### src/rtl/instr_decoder.sv
// Multi-cycle control FSM for the nlp16 CPU: classifies the two-word instruction and
// sequences ADDR/MEM/EXEC micro-states. Optional macro DECODER_STRICT_EN traps nonzero ir1[11:6].
module instr_decoder (
    input  logic        i_clk,
    input  logic        i_rst_n,
    input  logic [15:0] i_ir1,
    input  logic [15:0] i_ir2,
    output logic [3:0]  o_state,
    output logic        o_err,
    output logic [5:0]  o_alu_op,
    output logic [3:0]  o_s1,
    output logic [3:0]  o_s2,
    output logic [3:0]  o_dest,
    output logic        o_mem_wr,
    output logic        o_mem_rd
);

    typedef enum logic [3:0] {
        ST_RESET  = 4'h0,
        ST_DECODE = 4'h1,
        ST_ADDR   = 4'h2,
        ST_MEM_RD = 4'h3,
        ST_MEM_WR = 4'h4,
        ST_EXEC   = 4'h5,
        ST_DONE   = 4'h6,
        ST_ERR    = 4'hF
    } state_t;

    localparam logic [3:0] MODE_NOP    = 4'h0;
    localparam logic [3:0] MODE_ALU_RR = 4'h2;
    localparam logic [3:0] MODE_ALU_RI = 4'h3;
    localparam logic [3:0] MODE_LOAD   = 4'h8;
    localparam logic [3:0] MODE_STORE  = 4'h9;
    localparam logic [3:0] MODE_LDOP   = 4'hB;

    localparam logic [3:0] REG_ZERO = 4'h0;
    localparam logic [3:0] REG_TMP  = 4'hA;
    localparam logic [3:0] REG_MDR  = 4'hB;
    localparam logic [3:0] REG_MAR  = 4'hC;
    localparam logic [3:0] REG_IMM  = 4'hD;

    localparam logic [5:0] ALU_PASS = 6'h00;
    localparam logic [5:0] ALU_ADD  = 6'h01;

    state_t state, state_nxt;

    logic [3:0] mode_p0;
    logic [5:0] op_p0;
    logic [3:0] dest_p0;
    logic [3:0] src1_p0;
    logic [3:0] src2_p0;

    logic       bad_rsvd;
    logic       unused_bits;

`ifdef DECODER_STRICT_EN
    assign bad_rsvd = |i_ir1[11:6];
`else
    assign bad_rsvd = 1'b0;
`endif

    assign unused_bits = ^{i_ir2[3:0], i_ir1[11:6]};

    always_ff @(posedge i_clk or negedge i_rst_n) begin
        if (!i_rst_n) begin
            state <= ST_RESET;
        end else begin
            state <= state_nxt;
        end
    end

    // ---- IR capture: on the edge leaving DECODE; outputs never read it before then
    always_ff @(posedge i_clk) begin
        if (state == ST_DECODE) begin
            mode_p0 <= i_ir1[15:12];
            op_p0   <= i_ir1[5:0];
            dest_p0 <= i_ir2[15:12];
            src1_p0 <= i_ir2[11:8];
            src2_p0 <= i_ir2[7:4];
        end
    end

    always_comb begin
        state_nxt = state;
        case (state)
            ST_RESET:  state_nxt = ST_DECODE;
            ST_DECODE: begin
                if (bad_rsvd) begin
                    state_nxt = ST_ERR;
                end else begin
                    case (i_ir1[15:12])
                        MODE_NOP:    state_nxt = ST_DONE;
                        MODE_ALU_RR: state_nxt = ST_EXEC;
                        MODE_ALU_RI: state_nxt = ST_EXEC;
                        MODE_LOAD:   state_nxt = ST_ADDR;
                        MODE_STORE:  state_nxt = ST_ADDR;
                        MODE_LDOP:   state_nxt = ST_ADDR;
                        default:     state_nxt = ST_ERR;
                    endcase
                end
            end
            ST_ADDR:   state_nxt = (mode_p0 == MODE_STORE) ? ST_MEM_WR : ST_MEM_RD;
            ST_MEM_RD: state_nxt = (mode_p0 == MODE_LDOP) ? ST_EXEC : ST_DONE;
            ST_MEM_WR: state_nxt = ST_DONE;
            ST_EXEC:   state_nxt = ST_DONE;
            ST_DONE:   state_nxt = ST_DECODE;
            ST_ERR:    state_nxt = ST_ERR;
            default:   state_nxt = ST_ERR;
        endcase
    end

    // ---- Moore output decode from state and the captured IR fields
    always_comb begin
        o_alu_op = ALU_PASS;
        o_s1     = REG_ZERO;
        o_s2     = REG_ZERO;
        o_dest   = REG_ZERO;
        o_mem_rd = 1'b0;
        o_mem_wr = 1'b0;
        case (state)
            ST_ADDR: begin
                o_alu_op = ALU_ADD;
                o_s1     = src1_p0;
                o_s2     = src2_p0;
                o_dest   = REG_MAR;
            end
            ST_MEM_RD: begin
                o_mem_rd = 1'b1;
                o_s1     = REG_MDR;
                o_dest   = (mode_p0 == MODE_LDOP) ? REG_TMP : dest_p0;
            end
            ST_MEM_WR: begin
                o_mem_wr = 1'b1;
                o_s1     = dest_p0;
                o_dest   = REG_MDR;
            end
            ST_EXEC: begin
                o_alu_op = op_p0;
                o_dest   = dest_p0;
                case (mode_p0)
                    MODE_ALU_RI: begin
                        o_s1 = src1_p0;
                        o_s2 = REG_IMM;
                    end
                    MODE_LDOP: begin
                        o_s1 = REG_TMP;
                        o_s2 = src2_p0;
                    end
                    default: begin
                        o_s1 = src1_p0;
                        o_s2 = src2_p0;
                    end
                endcase
            end
            default: ;
        endcase
    end

    assign o_state = state;
    assign o_err   = (state == ST_ERR);

endmodule

### config.mk
export PLATFORM = asap7
export DESIGN_NAME = instr_decoder
export DESIGN_NICKNAME = d
export VERILOG_FILES = /design/src/rtl/instr_decoder.sv
export SDC_FILE = /design/constraint.sdc
export NUM_CORES = 1
export LEC_CHECK = 0
export BUFFER_PORTS_ARGS = -buffer_cell BUFx4_ASAP7_75t_R
export CAP_MARGIN = 15
export CORE_MARGIN = 1
export CORE_UTILIZATION = 55
export CORNER = BC
export CTS_CLUSTER_SIZE = 20
export DETAILED_ROUTE_END_ITERATION = 8
export HOLD_SLACK_MARGIN = 8.0
export MAX_ROUTING_LAYER = M5
export PLACE_DENSITY = 0.87
export RECOVER_POWER = 25
export SYNTH_ARGS = -nofsm -noshare
export SYNTH_HDL_FRONTEND = slang
export SYNTH_SLANG_ARGS = --single-unit
### constraint.sdc
# times in ps, capacitances in fF
create_clock -name i_clk -period 410 [get_ports i_clk]
set_clock_uncertainty 5 [all_clocks]
set_input_delay 82 -clock i_clk [delete_from_list [all_inputs] [get_ports i_clk]]
set_output_delay 82 -clock i_clk [all_outputs]
set_load 0.5 [all_outputs]
; ---- Word level (Yosys, flattened, before mapping)
; Index checks and enable logic that the tools add are counted.
[op_classes]
eq_ne = 15
muxes = 13
n_reduce_logical = 6
[op_table]
columns = cell, count
row1 = $pmux 4 s4, 2
row2 = $eq 4x4->1 const B, 6
row3 = $eq 4x2->1 const B, 5
row4 = $pmux 4 s5, 1
row5 = $eq 4x3->1 const B, 3
row6 = $mux 4, 3
row7 = $pmux 4 s3, 1
row8 = $pmux 6 s2, 1
row9 = $logic_not 4->1, 2
row10 = $pmux 4 s2, 1
row11 = $reduce_or 2->1, 3
row12 = $eq 4x1->1 const B, 1
row13 = $mux 3, 1
row14 = $reduce_or 3->1, 1
row15 = $mux 1, 2
row16 = $mux 2, 1
[totals]
out_inout_bits = 25
inputBits = 34
elab_cells = 40
reg_bits = 26

; ---- Logic depth before layout (Yosys ltp)
[logic_depth]
depth_word = 4
mapped_depth = 6
depth_no_buf = 5

; ---- Worst setup path before layout
; OpenSTA, ideal clock, no wires.
[synth_path]
path_type = register to output
startpoint = register state[1] (netlist: o_state[1])
endpoint = output o_s1[1]
path_stages_with_launch = 7
path_slack_ps = 179.1
path_buffers = 2
required_time_ps = 323.0
arrival_time_ps = 143.9
path_cell_list = DFFASRHQNx1 BUFx6f INVx4 OR4x1 BUFx4f NAND2x1 AO221x2
[synth_via]
elab_chain_cells = 2
elab_cells_between_ends = 5
[synth_rtl]
columns = element, line
row1 = "start, declared", 45  ; state_t state, state_nxt;
row2 = "start signal, assigned", 68  ; state <= state_nxt;
row3 = $eq 4x3->1 / $eq 4x2->1 (equally long branches), 120  ; case (state)
row4 = $pmux 4 s4 (*), 120
row5 = "end, declared", 11  ; output logic [3:0] o_s1,
; Every way passes the cells marked *; elsewhere a longest branch is shown, timed or not.

; ---- Worst setup path after layout
[layout_path]
startpoint = register state[3] (netlist: o_state[3])
endpoint = output o_s1[1]
; The elaborated chain is that of the path after synthesis.

==> results.yml <==
placed_design:
  place.port_buffers: 48
  place.gp.congestion: 0.5265
  dpl.hpwl_um: 322.8
  dp.cells: 257
  pre_cts_ws_ps: 113.0
  placed_cell_area_um2: 26.43
synthesis:
  syn_area_per_cell_um2: 0.1235
  synth_comb_area_leader: "simple AND/OR/NAND/NOR gates"
  synthAdderAreaFrac_pct: 0
  synth-simple-area-share_pct: 26.14
  synth-compound-area-share_pct: 24.78
  synth_seq_cells: 26
  yosysSeqAreaShare_pct: 37.13
  syn_inst: 173
  synth_xor_area_share_pct: 0
  ys.warnings.count: 1
  synth_cell_types: 33
  syn_area_um2: 21.36
cells_and_area:
  n_antenna_cell: 0
  final_area_um2: 26.70
  final_nets: 252
  area_delta_synth_final_pct: 24.98
  drive_gt1_share_pct: 43.78
  finalNonFillerCells: 261
  utilization_pct: 73.01
worst_setup_path:
  cp_slowest_stage_delay_ps: 69
  r2r_start: "o_state[0]"
  timing.critical_path.buf_inv: 2
  crit_fanout: 11
  crit_start: "o_state[3]"
  worstPathRequired_ps: 323
  slowest_stage: "DFFASRHQNx1"
  path_cells: "INVx1 -> OR4x1 -> NAND2x1 -> AO221x2 -> BUFx4"
  critical-path-top-delay-family: "simple AND/OR/NAND/NOR gates"
  worstSetupEndpointType: "primary output"
  critPathLaunchType: "flop"
  critPathKind: "reg -> out"
  critical_path_arrival_ps: 267
clock_tree:
  cts.sinks: 26
  cts_setup_buffers: 0
  cts_tree: "done"
  clk_pin_slew_ps: 32
  h-tree-depth: 1
  postCtsHoldBufs: 0
  clkLatencyLatePin_ps: 37
  cts_buffers: 3
  clock_path_buffers: 2
  root_buffer: "BUFx2"
  post_cts_resized: 0
routing:
  avgViaCountPerCell: 6.326
  wl_per_cell_um: 1.575
  wl_um: 411
  drt_iter0_drc: 40
  drc: 0
  final_antenna_net_count: 0
  vias: 1651
  first_pass_iters: 2
global_routing:
  grt_pass1_wl_um: 696
  grt_pass1_vias: 1607
  grt_max_degree: 32
  grt_use_total_pct: 10.30
  overflow: 0
timing:
  worst_pin_slew_ps: 169.8
  period_minus_slack_ps: 354.5
  finalSetupViolCount: 0
  layout_setup_ws_ps: 55.55
  hold_slack_ps: 31.06
  rsz0062_at_grt: "false"
  slew_violations: 0
  timing.final.crit_share_pct: 86.45
  max-slew-margin-rel_pct: 46.93
  setup_tns_ps: 0
  fmax_mhz: 2821
  final_hold_viol_count: 0
run_status:
  status: "finished clean"
floorplanning:
  rows: 22
  fp.dieH_um: 8.231
  dieWidth_um: 8.231
  ios: 59
  dieArea_um2: 67.75
  initial_core_util_pct: 58.41
  coreArea_um2: 36.57
pwr:
  p_switching_mw: 0.04086
  cellPowerDensity_mw_per_mm2: 6003
  pwr-share-seq_pct: 61.3
  p_leak_nw: 18.08
  finalPower_mw: 0.1603
  swShare_pct: 25.50
  power.internal_mw: 0.1194
  vdd_drop_max_uv: 2401
  clkPwrFrac_pct: 25.9
  comb_power_share_pct: 12.8
flow_run:
  maxCapViolCount: 0
hold_path:
  hold_class: "in -> async"
-- final timing paths --
path,end,slack (ps),depth (start not counted)
min in group i_clk,src1_p0[3],41,2
max,o_s1[1],56,5
max reg2reg,o_state[0],148,4
min reg2reg,src1_p0[3],41,2
min,o_state[3],31,1
max in group asynchronous,o_state[1],356,1
-- flip-flops by register name, summed over array words and instances (netlist names) --
signal / count
op_p0: 6
src1_p0: 4
o_state: 4
mode_p0: 4
dest_p0: 4
src2_p0: 4
-- placed cells by master (no fill, tap or decap) --
cell type	count
AND2x2	17
AND3x1	7
AND4x1	5
AO21x1	24
AO21x2	4
AO221x1	2
AO221x2	2
AO22x1	2
AOI21x1	3
AOI22x1	1
BUFx2	3
BUFx4	48
DFFASRHQNx1	4
DFFHQNx1	22
INVx1	20
INVx2	1
INVx3	1
INVx4	2
INVx8	1
NAND2x1	7
NOR2x1	13
OA211x2	4
OA21x2	6
OA31x2	1
OAI21x1	1
OR2x2	2
OR3x1	1
OR3x2	1
OR4x1	6
OR4x2	2
TIEHIx1	4
-- layer usage --
metal	vias to the layer above	global-route usage, %	share of wire, %	wire length (µm)
M7	-	-	0	0
M6	0	-	0	0
M5	0	2.706	5.4	22
M4	26	2.457	9.5	39
M3	106	16.01	47	193
M2	852	17.30	38	156
M1	667	-	-	-
-- worst register-to-register path, stage delays in order, from the launching register on --
cell,delay [ps]
DFFASRHQNx1,80
INVx8,16
AND4x1,89
OA31x2,49
OR4x2,14
-- final cells by class --
| cell class | count | area [µm²] |
|---|---|---|
| clock buffers | 3 | 0.2187 |
| clock inverters | 1 | 0.07290 |
| fillers | 194 | 9.871 |
| inverters | 24 | 1.254 |
| multi-input cells | 111 | 10.86 |
| flip-flops and latches | 26 | 7.932 |
| well taps | 44 | 1.283 |
| tie cells | 4 | 0.1750 |
| repair buffers | 48 | 4.899 |
-- synthesized netlist by cell type --
cell type	n	area share [%]
AND4x2	1	0.55
BUFx3	4	1.6
OR2x2	2	0.82
NAND2x1	7	2.9
AO221x1	2	1.4
INVx2	2	0.55
OA211x2	4	2.2
DFFHQNx1	22	30
AND2x2	17	7.0
AOI21x1	3	1.6
DFFASRHQNx1	4	7.1
TIEHIx1	1	0.20
OA21x2	6	2.9
AND4x1	4	1.9
NOR2x1	13	5.3
INVx8	1	0.68
BUFx2	1	0.34
AO21x1	24	9.8
AND3x1	7	2.9
OR4x1	6	2.9
OR3x1	1	0.41
INVx1	19	3.9
OR3x2	1	0.48
AO22x1	2	1.2
OA31x2	1	1.0
BUFx6f	4	2.7
OAI21x1	1	0.55
INVx4	2	0.82
AO21x2	4	1.9
OR4x2	2	1.1
BUFx4f	2	1.1
AO221x2	2	1.5
AOI22x1	1	0.68
-- logic make-up (layout without fill, tap and decap cells) --
group,count (synthesis),count (layout)
other,1,4
buffers and inverters,35,76
flip-flops,26,26
AND/OR/NAND/NOR,61,61
AO/OA/AOI/OAI,50,50
-- power by group through the flow --
stage,Combinational (mW),Sequential [mW],Clock (mW)
6_report,0.0205,0.0983,0.0415
3_3_place_gp,0.0201,0.101,0
3_5_place_dp,0.0204,0.101,0
5_1_grt,0.0215,0.0986,0.0443
4_1_cts,0.0205,0.0983,0.0421
2_1_floorplan,0.0110,0.101,0
Power figures use the tool's default switching activity.
